$ cat config.mk
export PLATFORM = ihp-sg13g2
export DESIGN_NAME = jk_reg_bank_flat
export DESIGN_NICKNAME = d
export VERILOG_FILES = /design/src/rtl/jk_pkg.sv /design/src/rtl/jk_reg_bank_if.sv /design/src/rtl/jk_reg_bank_cell.sv /design/src/rtl/jk_reg_bank.sv /design/src/flat_wrapper.sv
export SDC_FILE = /design/constraint.sdc
export NUM_CORES = 1
export LEC_CHECK = 0
export ABC_AREA = 1
export CORE_AREA = 25 25 88 91
export CTS_CLUSTER_SIZE = 6
export DETAILED_ROUTE_END_ITERATION = 12
export DIE_AREA = 0 0 113 116
export DONT_BUFFER_PORTS = 1
export GPL_TIMING_DRIVEN = 0
export HOLD_SLACK_MARGIN = 0.08
export MAX_ROUTING_LAYER = Metal4
export PLACE_DENSITY_LB_ADDON = 0.25
export SLEW_MARGIN = 20
export SYNTH_ARGS = -nofsm -noshare
export SYNTH_HDL_FRONTEND = slang
export SYNTH_SLANG_ARGS = --single-unit
$ cat constraint.sdc
create_clock -name CLK -period 0.86 [get_ports CLK]
set_input_delay 0.086 -clock CLK [delete_from_list [all_inputs] [get_ports CLK]]
set_output_delay 0.086 -clock CLK [all_outputs]
set_load 0.005 [all_outputs]
$ cat src/rtl/jk_pkg.sv
// Shared encodings and the per-bit JK next-state rule for the JK register bank.
package jk_pkg;

  localparam logic [1:0] MODE_JK   = 2'b00;
  localparam logic [1:0] MODE_LOAD = 2'b01;
  localparam logic [1:0] MODE_SHL  = 2'b10;
  localparam logic [1:0] MODE_SHR  = 2'b11;

  localparam int TCNT_W = 16;

  // Classic JK characteristic: 00 hold, 01 clear, 10 set, 11 toggle.
  function automatic logic jk_next(input logic q, input logic j, input logic k);
    case ({j, k})
      2'b00:   jk_next = q;
      2'b01:   jk_next = 1'b0;
      2'b10:   jk_next = 1'b1;
      default: jk_next = ~q;
    endcase
  endfunction

endpackage

$ cat src/rtl/jk_reg_bank_if.sv
// Control and status bundle of jk_reg_bank; master drives controls, slave is the bank.
// Optional TCNT is present only when JK_TOGGLE_CNT_EN is defined.
interface jk_reg_bank_if #(parameter int WIDTH = 4);
  import jk_pkg::*;

  // Level-sensitive controls, no handshake: inputs are sampled on every rising
  // CLK edge and Q/Qbar/SOUT/CHG are valid throughout the following cycle.
  logic             EN;
  logic [1:0]       MODE;
  logic [WIDTH-1:0] J;
  logic [WIDTH-1:0] K;
  logic [WIDTH-1:0] D;
  logic             SIN;
  logic [WIDTH-1:0] Q;
  logic [WIDTH-1:0] Qbar;
  logic             SOUT;
  logic             CHG;
`ifdef JK_TOGGLE_CNT_EN
  logic [TCNT_W-1:0] TCNT;

  modport master (output EN, MODE, J, K, D, SIN, input Q, Qbar, SOUT, CHG, TCNT);
  modport slave  (input EN, MODE, J, K, D, SIN, output Q, Qbar, SOUT, CHG, TCNT);
`else
  modport master (output EN, MODE, J, K, D, SIN, input Q, Qbar, SOUT, CHG);
  modport slave  (input EN, MODE, J, K, D, SIN, output Q, Qbar, SOUT, CHG);
`endif

endinterface

$ cat src/rtl/jk_reg_bank_cell.sv
// Single-bit JK flip-flop with synchronous active-high reset to RST_BIT and clock enable.
module jk_cell
  import jk_pkg::*;
(
  input  logic CLK,
  input  logic RST,
  input  logic EN,
  input  logic J,
  input  logic K,
  input  logic RST_BIT,
  output logic Q
);

  always_ff @(posedge CLK) begin
    if (RST) begin
      Q <= RST_BIT;
    end else if (EN) begin
      Q <= jk_next(Q, J, K);
    end
  end

endmodule

$ cat src/rtl/jk_reg_bank.sv
// WIDTH-bit JK register bank with JK, parallel-load and shift modes.
// Optional toggle counter output TCNT when JK_TOGGLE_CNT_EN is defined.
module jk_reg_bank
  import jk_pkg::*;
#(
  parameter int               WIDTH   = 4,
  parameter logic [WIDTH-1:0] RST_VAL = {WIDTH{1'b0}}
) (
  input logic          CLK,
  input logic          RST,
  jk_reg_bank_if.slave bus
);

  logic [WIDTH-1:0] q;
  logic [WIDTH-1:0] tgt;
  logic [WIDTH-1:0] eff_j;
  logic [WIDTH-1:0] eff_k;
  logic [WIDTH-1:0] q_next;
  logic             chg_q;

  // Non-JK modes steer every cell to a target bit via J=d, K=~d, so only
  // the inputs belonging to the selected mode ever reach the cells.
  always_comb begin
    tgt   = q;
    eff_j = bus.J;
    eff_k = bus.K;
    case (bus.MODE)
      MODE_LOAD: tgt = bus.D;
      MODE_SHL:  tgt = {q[WIDTH-2:0], bus.SIN};
      MODE_SHR:  tgt = {bus.SIN, q[WIDTH-1:1]};
      default:   tgt = q;
    endcase
    if (bus.MODE != MODE_JK) begin
      eff_j = tgt;
      eff_k = ~tgt;
    end
    for (int i = 0; i < WIDTH; i++) begin
      q_next[i] = jk_next(q[i], eff_j[i], eff_k[i]);
    end
  end

  for (genvar gi = 0; gi < WIDTH; gi++) begin : g_cell
    jk_cell u_cell (
      .CLK     (CLK),
      .RST     (RST),
      .EN      (bus.EN),
      .J       (eff_j[gi]),
      .K       (eff_k[gi]),
      .RST_BIT (RST_VAL[gi]),
      .Q       (q[gi])
    );
  end

  always_ff @(posedge CLK) begin
    if (RST) begin
      chg_q <= 1'b0;
    end else if (bus.EN) begin
      chg_q <= (q_next != q);
    end else begin
      chg_q <= 1'b0;
    end
  end

`ifdef JK_TOGGLE_CNT_EN
  logic [TCNT_W-1:0] tcnt_q;

  // Counts edges that set CHG, saturating rather than wrapping.
  always_ff @(posedge CLK) begin
    if (RST) begin
      tcnt_q <= '0;
    end else if (bus.EN && (q_next != q) && (tcnt_q != {TCNT_W{1'b1}})) begin
      tcnt_q <= tcnt_q + 1'b1;
    end
  end

  assign bus.TCNT = tcnt_q;
`endif

  assign bus.Q    = q;
  assign bus.Qbar = ~q;
  assign bus.SOUT = (bus.MODE == MODE_SHL) ? q[WIDTH-1] : q[0];
  assign bus.CHG  = chg_q;

endmodule

$ cat src/flat_wrapper.sv
// flat-port wrapper written by rule: the top's interface ports become plain ports
module jk_reg_bank_flat import jk_pkg::*;
#(
  parameter int               WIDTH   = 4,
  parameter logic [WIDTH-1:0] RST_VAL = {WIDTH{1'b0}}
)
  (CLK, RST, bus_EN, bus_MODE, bus_J, bus_K, bus_D, bus_SIN, bus_Q, bus_Qbar, bus_SOUT, bus_CHG);
  jk_reg_bank_if #(.WIDTH(WIDTH)) bus_i ();
  input logic CLK;
  input logic RST;
  input wire logic [$bits(bus_i.EN)-1:0] bus_EN;
  input wire logic [$bits(bus_i.MODE)-1:0] bus_MODE;
  input wire logic [$bits(bus_i.J)-1:0] bus_J;
  input wire logic [$bits(bus_i.K)-1:0] bus_K;
  input wire logic [$bits(bus_i.D)-1:0] bus_D;
  input wire logic [$bits(bus_i.SIN)-1:0] bus_SIN;
  output wire logic [$bits(bus_i.Q)-1:0] bus_Q;
  output wire logic [$bits(bus_i.Qbar)-1:0] bus_Qbar;
  output wire logic [$bits(bus_i.SOUT)-1:0] bus_SOUT;
  output wire logic [$bits(bus_i.CHG)-1:0] bus_CHG;
  assign bus_i.EN = bus_EN;
  assign bus_i.MODE = bus_MODE;
  assign bus_i.J = bus_J;
  assign bus_i.K = bus_K;
  assign bus_i.D = bus_D;
  assign bus_i.SIN = bus_SIN;
  assign bus_Q = bus_i.Q;
  assign bus_Qbar = bus_i.Qbar;
  assign bus_SOUT = bus_i.SOUT;
  assign bus_CHG = bus_i.CHG;
  jk_reg_bank #(.WIDTH(WIDTH), .RST_VAL(RST_VAL)) u_core (.CLK(CLK), .RST(RST), .bus(bus_i));
endmodule
# == Yosys cells after proc, flatten, opt, wreduce, memory -nomap -nowiden ==
# Cells that the tools add are included.
# totals
register_bits,5
in_bits,18
output_inout_bits,10
word_cells,38
# classes
eq_ne,12
mux,8
bitwise_logic,7
reduce_logical,6
# op_table
operator,count
$eq 2x2->1 const B,6
$pmux 1 s3,4
$pmux 4 s3,1
$eq 2x1->1 const B,5
$logic_not 2->1,4
$mux 4,2
$not 4->4,2
$not 1->1,5
$ne 4x4->1,1
$reduce_bool 2->1,1
$reduce_or 2->1,1
$mux 1,1

# == Depth between registers and ports, before layout ==
# Gate-level depths: netlist (run 1).
# logic_depth
word_depth,7
mapped_depth,10
depth_no_buf,10

# == Modules after synthesis ==
# From an unflattened synthesis (run 1), not the netlist that was laid out.
# unflattened
hier_cells,102
hier_area_um2,1175.7
# modules_own_cells
mod,n_inst,cells_each,area_each_um2,seq_area_each_um2
jk_reg_bank,1,66,660.4,49.0
jk_cell,4,9,128.8,49.0

# == Worst setup path after synthesis (run 1) ==
# OpenSTA, ideal clock, no wires.
# synth_timing
path_kind,reg2reg
start,register u_core.g_cell[3].u_cell.Q
end,register u_core.chg_q (netlist: u_core.bus.CHG)
setup_ns,0.117
arrival_time_ns,0.675
required_ns,0.743
slack_ns,0.067
path_stages_with_launch,10
n_path_buf,0
synth_period_minus_slack_ns,0.793
path_cell_list,dfrbpq_1 -> inv_1 -> nor2_1 -> nor2_2 -> nand2_2 -> nand3_1 -> nand2_1 -> nand2_1 -> nor2_1 -> nor2b_1
# synth_between
elab_chain_len,6
word_cells_on_any_way,14
classes_between,eq/ne (5); mux (5); bitwise (2); reduce/logical (2)
# synth_rtl
item,line_no,rtl
"start, declared",jk_reg_bank_cell.sv:11,output logic Q
"start signal, assigned",jk_reg_bank_cell.sv:18,"Q <= jk_next(Q, J, K);"
$pmux 4 s3,jk_reg_bank.sv:27,case (bus.MODE)
$not 4->4,jk_reg_bank.sv:35,eff_k = ~tgt;
$mux 4,jk_reg_bank.sv:33,if (bus.MODE != MODE_JK) begin
$eq 2x2->1 (tied with other cells),jk_pkg.sv:13,"case ({j, k})"
$pmux 1 s3,n/a,
$ne 4x4->1 (*),jk_reg_bank.sv:58,chg_q <= (q_next != q);
"end signal, assigned",jk_reg_bank.sv:58,
"end, declared",jk_reg_bank.sv:19,logic chg_q;
# Mark *: on every way between the ends. The rest lies on a longest branch, timed or not.
# A chain may end at the register's enable or synchronous reset.

# == Worst setup path in the final report (run 1) ==
# layout_timing
start,register u_core.g_cell[2].u_cell.Q
end,register u_core.chg_q (netlist: u_core.bus.CHG)
# layout_between
elab_chain_len,6
word_cells_on_any_way,18
classes_between,eq/ne (7); mux (6); bitwise (2); reduce/logical (3)
# layout_rtl
item,line_no
"start, declared",jk_reg_bank_cell.sv:11
"start signal, assigned",jk_reg_bank_cell.sv:18
$pmux 4 s3,jk_reg_bank.sv:27
$not 4->4,jk_reg_bank.sv:35
$mux 4,jk_reg_bank.sv:33
$eq 2x2->1 (tied with other cells),jk_pkg.sv:13
$pmux 1 s3,n/a
$ne 4x4->1 (*),jk_reg_bank.sv:58
# Marked as above.

==> results of run 1 <==
-- placed cells by master, fill, tap and decap left out, drive strengths merged --
cell type	count
a21oi	4
buf	15
dfrbpq	5
dlygate4sd3	1
inv	10
nand2	19
nand3	8
nor2	24
nor2b	7
o21ai	9
tiehi	5
-- state kept, by name, summed over array words and instances, names as in the netlist --
signal	flops
u_core.g_cell.u_cell.Q	4
u_core.bus.CHG	1
-- worst min-delay path by stage --
| stage | start | to | slack [ps] | cells past startpoint |
|---|---|---|---|---|
| 2_1_floorplan | RST | u_core.bus.CHG$_SDFF_PP0_ | 200 | 2 |
| 3_3_place_gp | RST | u_core.bus.CHG$_SDFF_PP0_ | 210 | 2 |
| 3_5_place_dp | RST | u_core.bus.CHG$_SDFF_PP0_ | 210 | 2 |
| 4_1_cts | RST | u_core.g_cell[3].u_cell.Q$_SDFFE_PP0P_ | 100 | 3 |
| 5_1_grt | RST | u_core.g_cell[3].u_cell.Q$_SDFFE_PP0P_ | 100 | 3 |
| 6_report | RST | u_core.g_cell[3].u_cell.Q$_SDFFE_PP0P_ | 100 | 3 |
-- routing by layer --
layer   wire length [um]  part of all wire (%)
Metal5                 0                     0
Metal2              1440                    56
Metal4                65                   2.5
Metal3              1090                    42
-- metrics by stage --
| stage | setup TNS [ps] | cells |
|---|---|---|
| after floorplan | 0 | 95 |
| after global placement | -95.1 | 95 |
| after detailed placement | -97.6 | 96 |
| after CTS | 0 | 102 |
| after global routing | -42.9 | 107 |
| final | 0 | 107 |
-- critical path, cell delays in order (launching register included) --
cell and delay [ps]:
dfrbpq_2 230, nor2b_2 120, nor2_2 50, nand2_2 30
nand3_1 70, nand2_1 50, nand2_2 50, nor2_2 60
nor2b_1 30
-- report_power, final --
part	internal, uW	switching (uW)	total [uW]
combinational	69.8	96.9	167
clock	71.9	59.1	131
sequential	338	16.6	355
-- cells by family (layout without fill, tap and decap cells) --
group,after synthesis,count (layout)
other cells,1,5
simple gates,58,58
flops,5,5
buf+inv,14,26
compound gates,13,13
-- final cells by class --
cell class                 count  area [um^2]
fill                         301         2820
clock buffer                   3         27.2
multi-input combinational     71          679
clock inverter                 1         5.44
inverter                       9         83.5
sequential                     5          252
tie                            5         36.3
timing repair buffer           8         67.1
buffer                         5         43.5
-- timing repair --
action	CTS	global route
gates resized for setup	9	14
setup buffers	1	5
gates cloned	0	0
endpoints found under the hold margin	1	0
endpoints found under the setup margin	1	2
hold buffers	1	0
pin swaps	0	4
==> impl_results.md, run 1 <==
* Status: complete, no violations
* Share of cells above drive strength 1 at between 40% and 50%
* Row count at 17
* CTS sink count at 5
* Syn Area/Cell at between 10 and 15 um^2
* Synthesized cell area at 994 um^2
* CP max FO at 5
* Initial antenna violation count at 0
* Seq/Total Area, Yosys at 24.6%
* CTS Buf Count at 3
* Largest family of logic cells by synthesized area: simple AND/OR/NAND/NOR gates
* WL final at 2590 um
* Grt ovf at 0
* Simple logic cell fraction of the synthesized area at 52.0%
* Peak supply drop at 0.00218 V
* Routed len/inst at 24.2 um
* R2R depth at 8
* Initial Util at 24.8%
* H-tree depth at 1
* IO Port Bufs at 0
* First-pass GRT wire length at 3740 um
* Mux cell area share after synthesis at 0%
* Xor-xnor portion of the synthesized cell area at 0%
* Fin. Hold Viols at 0
* RSZ-0062 raised after global routing: yes
* Metal3 Usage GRT at 4.28%
* Worst-Skew Late Latency at 140 ps
* Synth-to-Final Area Change at 20.1%
* Drt pass-1 iters at 4
* Worst slew margin at 94.5%
* Clk_skew at between 2 and 2.5 ps
* DRC at 0
* Synth top area share at between 20 and 25%
* Worst Max-Slew Pin Slew at 137 ps
* Worst r2r src: u_core.g_cell[2].u_cell.Q$_SDFFE_PP0P_
* Synth top area cells: dfrbpq_1 (25%), nor2_1 (11%), nand2_2 (9.9%), nor2_2 (9.9%), o21ai_1 (8.2%)
* Dpl ws at -97.6 ps
* Max-fanout violation count at 0
* Overall Power at 652 uW
* FF-to-FF setup slack at 40 ps
* CP Capture Type: register
* CP arrival at approximately 850 ps
* Leakage Power at 0.177 uW
* Worst min-delay path class: in2reg
* Core area at 4010 um^2
* Routed Antenna Nets at 0
* Die Ht at 116 um
* Final Max Tran Viols at 0
* Grt Metal2 use at ~7%
* Via/cell ratio at approximately 5.4
* Max Fclk at 1220 MHz
* Cell with the most instances after synthesis: nor2_1
* Startpoint Class: register
* GR Util All Layers at 3.82%
* Largest net degree at the start of global routing at 9
* End of the critical path: u_core.bus.CHG$_SDFF_PP0_
* Minimum clock period at 817 ps
* # IOs at 28
* Die Span X at 113 um
* Metal4 GRT Util at 0%
* Compound-Gate Fraction of Synth Area at 11.9%
* Final Wtd Congestion at a little under 0.6
* Finished Core Util at slightly below 30%
* Req. time, crit path at 890 ps
* Root Driver: buf_2
* Synth warnings at 1
* Mapped Cells at 91
* CTS tree: built
* Top FF cell, synth: dfrbpq_1
* #FFs+latches synth at 5
* Maxcap violations at 0
* RR Endpoint: u_core.bus.CHG$_SDFF_PP0_
* Placement Cell Area at 1030 um^2
* Unique masters post-synth at 16
* Top cells by count, synth: nor2_1 (15), nand2_1 (10), nand2_2 (9), nor2_2 (9), o21ai_1 (9)
* WS Path Type: reg2reg
* Vias in the first global route at 559
* # Taps at 0
* Initial DRC Count at 42
* Final setup fails at 0
* ANT cells at 0
* Clock slew at reported path FFs at ~40 ps
* CP startpoint: u_core.g_cell[2].u_cell.Q$_SDFFE_PP0P_
* DP HPWL at 2120 um
* Die area at 13100 um^2
* Vias at 574
* Layout net count at between 100 and 150
* Final worst path period share at 95.0%
* Busiest grt layer: Metal2
* PD cells at 546 nW/um^2
* Deepest clock path buffer count at 2
* Final instance area at 1190 um^2
* Final worst slack at 43.1 ps
* Post-synth top area cell: dfrbpq_1
* Worst hold slack at 104 ps
No activity file was read; power rests on OpenSTA's default activity.
==> run 2, diff against run 1 <==
--- a/config.mk
+++ b/config.mk
@@ -14,7 +14,8 @@
 export GPL_TIMING_DRIVEN = 0
 export HOLD_SLACK_MARGIN = 0.08
 export MAX_ROUTING_LAYER = Metal4
-export PLACE_DENSITY_LB_ADDON = 0.25
+export PLACE_DENSITY = 0.46
+export SETUP_SLACK_MARGIN = 0.1
 export SLEW_MARGIN = 20
 export SYNTH_ARGS = -nofsm -noshare
 export SYNTH_HDL_FRONTEND = slang
==> run 2 against run 1 <==
Net effect: the flow now finishes with violations (setup timing); clock skew increased by 2.9 ps; register-to-register slack worse by 50 ps; sequential cell count did not move; cell count is 2.8% higher; combinational power increased by 11%; via count decreased by 2.1%; clock power is essentially flat; critical endpoint unchanged; highest routed layer is now Metal3.
==> impl_results.md, run 2 (synthesis results as in run 1) <==
* Status: finished, violations left (was complete, no violations)
* Failing checks: setup timing
* Critical path's slowest cell: dfrbpq_2 (unchanged)
* Worst slew margin at 94.3% (was 94.5%)
* Die Span X at 113 um (unchanged)
* RR Endpoint: u_core.bus.CHG$_SDFF_PP0_ (unchanged)
* Maxcap violations at 0 (unchanged)
* RSZ-0062 raised after global routing: yes (unchanged)
* Critical path buffer and inverter count at 1 (was 0)
* DR WL Metal3 at 1050 um (was 1090 um)
* Row count at 17 (unchanged)
* Leakage Power at 0.177 uW (about the same)
* Dominant delay contributor by cell family on the critical path: simple AND/OR/NAND/NOR gates (unchanged)
* PD cells at 540 nW/um^2 (was 546 nW/um^2)
* CTS sink count at 5 (unchanged)
* Peak supply drop at 0.00659 V (was 0.00218 V)
* Max Fclk at 1150 MHz (was 1220 MHz)
* Register area at 252 um^2 (unchanged)
* Initial DRC Count at 49 (was 42)
* Synth-to-Final Area Change at 24.1% (was 20.1%)
* Most frequent CP cell: nor2_2
* Metal2 WL at 1620 um (was 1440 um)
* Startpoint Class: register (unchanged)
* Max-fanout violation count at 0 (unchanged)
* Minimum clock period at 866 ps (was 817 ps)
* Routed Antenna Nets at 0 (unchanged)
* IO Port Bufs at 0 (unchanged)
* DP HPWL at 2190 um (was 2120 um)
* ANT cells at 0 (unchanged)
* Placement Cell Area at 1040 um^2 (was 1030 um^2)
* CP cell instances: nor2_2 -> nor2_2 -> nor2_2 -> buf_1 -> nand3_1 -> nand2_1 -> nand2_2 -> nor2_2 -> nor2b_1 (was nor2b_2 -> nor2_2 -> nand2_2 -> nand3_1 -> nand2_1 -> nand2_2 -> nor2_2 -> nor2b_1)
* Multi-input logic area at 682 um^2 (was 679 um^2)
* Hold EP: u_core.g_cell[3].u_cell.Q$_SDFFE_PP0P_ (unchanged)
* WS Path Type: reg2reg (unchanged)
* First-pass GRT wire length at 4130 um (was 3740 um)
* # IOs at 28 (unchanged)
* CP arrival at 900 ps (was 850 ps)
* Die area at 13100 um^2 (unchanged)
* CP max FO at 3 (was 5)
* Final instance area at 1230 um^2 (was 1190 um^2)
* Grt ovf at 0 (unchanged)
* CTS Buf Count at 3 (unchanged)
* Most common cell after layout, fill and taps aside: nor2_2 (unchanged)
* Core area at 4010 um^2 (unchanged)
* Root Driver: buf_2 (unchanged)
* Layout net count at 129 (was 126)
* Deepest clock path buffer count at 2 (unchanged)
* Finished Core Util at 30.8% (was 29.8%)
* Worst r2r src: u_core.g_cell[3].u_cell.Q$_SDFFE_PP0P_ (was u_core.g_cell[2].u_cell.Q$_SDFFE_PP0P_)
* Final Wtd Congestion at 0.595 (was 0.596)
* H-tree depth at 1 (unchanged)
* WL final at 2670 um (was 2590 um)
* Initial antenna violation count at 0 (unchanged)
* CP Capture Type: register (unchanged)
* Slowest stage delay, CP at 210 ps (was 230 ps)
* WL Metal4 at 0 um (was 65 um)
* Initial Util at 24.8% (unchanged)
* Max reg flops at 4 (unchanged)
* Largest net degree at the start of global routing at 9 (unchanged)
* Vias at 562 (was 574)
* Worst min-delay path class: in2reg (unchanged)
* Worst-Skew Late Latency at 140 ps (about the same)
* Hold Startpoint: bus_EN (was RST)
* R2R depth at 9 (was 8)
* Hold depth at 2 (was 3)
* Final setup fails at 1 (was 0)
* Routed len/inst at 24.2 um (about the same)
* Final worst path period share at 101% (was 95.0%)
* Via/cell ratio at 5.11 (was 5.36)
* Fill count at 290 (was 301)
* Worst Max-Slew Pin Slew at 143 ps (was 137 ps)
* Vias in the first global route at 626 (was 559)
* CTS tree: built (unchanged)
* Clock slew at reported path FFs at 40 ps (about the same)
* Fin. Hold Viols at 0 (unchanged)
* DRC at 0 (unchanged)
* Final worst slack at -5.86 ps (was 43.1 ps)
* GR Util All Layers at 4.09% (was 3.82%)
* # Taps at 0 (unchanged)
* Share of cells above drive strength 1 at 44.5% (was 43.0%)
* FF-to-FF setup slack at -6 ps (was 40 ps)
* Most flops, register: u_core.g_cell.u_cell.Q (unchanged)
* Drt pass-1 iters at 2 (was 4)
* Final Max Tran Viols at 0 (unchanged)
* Most frequent cells in the layout: nor2_2 (20), buf_1 (12), nand2_2 (11), o21ai_1 (9) (was nor2_2 (19), nand2_2 (11), buf_1 (11), o21ai_1 (9))
* Req. time, crit path at 890 ps (about the same)
* Clk_skew at 5.18 ps (was 2.33 ps)
* Die Ht at 116 um (unchanged)
run 2: changes by cell type in the layout (fill, tap and decap cells not counted), sizes merged:
| cell | before | now |
|---|---|---|
| buf | 15 | 18 |
run 2: cell type report:
cell class                 instances  area share (%)
multi-input combinational         71            55.3
sequential                         5            20.4
timing repair buffer              11            8.68
inverter                           9            6.47
buffer                             5            3.53
tie                                5            2.94
clock buffer                       3            2.21
clock inverter                     1           0.441
run 2: worst reg2reg max path, stage by stage (launching register included):
cell and delay (ps):
dfrbpq_2 210, nor2_2 70, nor2_2 40, nor2_2 70, buf_1 90, nand3_1 80
nand2_1 60, nand2_2 60, nor2_2 60, nor2b_1 30
run 2: metal layers:
| layer | GRT usage [%] | part of all wire (%) |
|---|---|---|
| Metal5 | - | 0 |
| Metal3 | 4.48 | 39 |
| Metal4 | 0 | 0 |
| Metal2 | 7.70 | 61 |
run 2: worst max path at each step:
| stage | startpoint | end | slack (ps) | cells past startpoint |
|---|---|---|---|---|
| global route | u_core.g_cell[3].u_cell.Q$_SDFFE_PP0P_ | u_core.bus.CHG$_SDFF_PP0_ | -60 | 9 |
| floorplan | u_core.g_cell[0].u_cell.Q$_SDFFE_PP0P_ | u_core.bus.CHG$_SDFF_PP0_ | 100 | 8 |
| CTS | u_core.g_cell[2].u_cell.Q$_SDFFE_PP0P_ | u_core.bus.CHG$_SDFF_PP0_ | 60 | 8 |
| finish | u_core.g_cell[3].u_cell.Q$_SDFFE_PP0P_ | u_core.bus.CHG$_SDFF_PP0_ | -6 | 9 |
| detailed placement | u_core.g_cell[0].u_cell.Q$_SDFFE_PP0P_ | u_core.bus.CHG$_SDFF_PP0_ | -40 | 9 |
| global placement | u_core.g_cell[0].u_cell.Q$_SDFFE_PP0P_ | u_core.bus.CHG$_SDFF_PP0_ | -30 | 9 |
run 2: per-stage QoR:
stage,cells,power [uW],hold slack (ps),TNS [ps],setup WS (ps)
2_1_floorplan,95,465,200,0,101
3_3_place_gp,95,495,206,-34.2,-34.2
3_5_place_dp,96,497,207,-35.6,-35.6
4_1_cts,108,666,91.4,0,55.9
5_1_grt,110,717,88.1,-55.8,-55.8
6_report,110,666,96.4,-5.86,-5.86
run 2: report_power, final:
group	switching (uW)	internal (uW)	total (uW)
clock network	59.7	71.9	132
logic	106	78.9	185
registers	11.5	338	349
run 2: repair_timing:
| action | 4_1_cts | 5_1_grt |
|---|---|---|
| setup endpoints to repair | 2 | 3 |
| gates resized for setup | 17 | 1 |
| hold buffers | 1 | 0 |
| setup buffers | 7 | 2 |
| endpoints found under the hold margin | 1 | 0 |
| pin swaps | 6 | 6 |
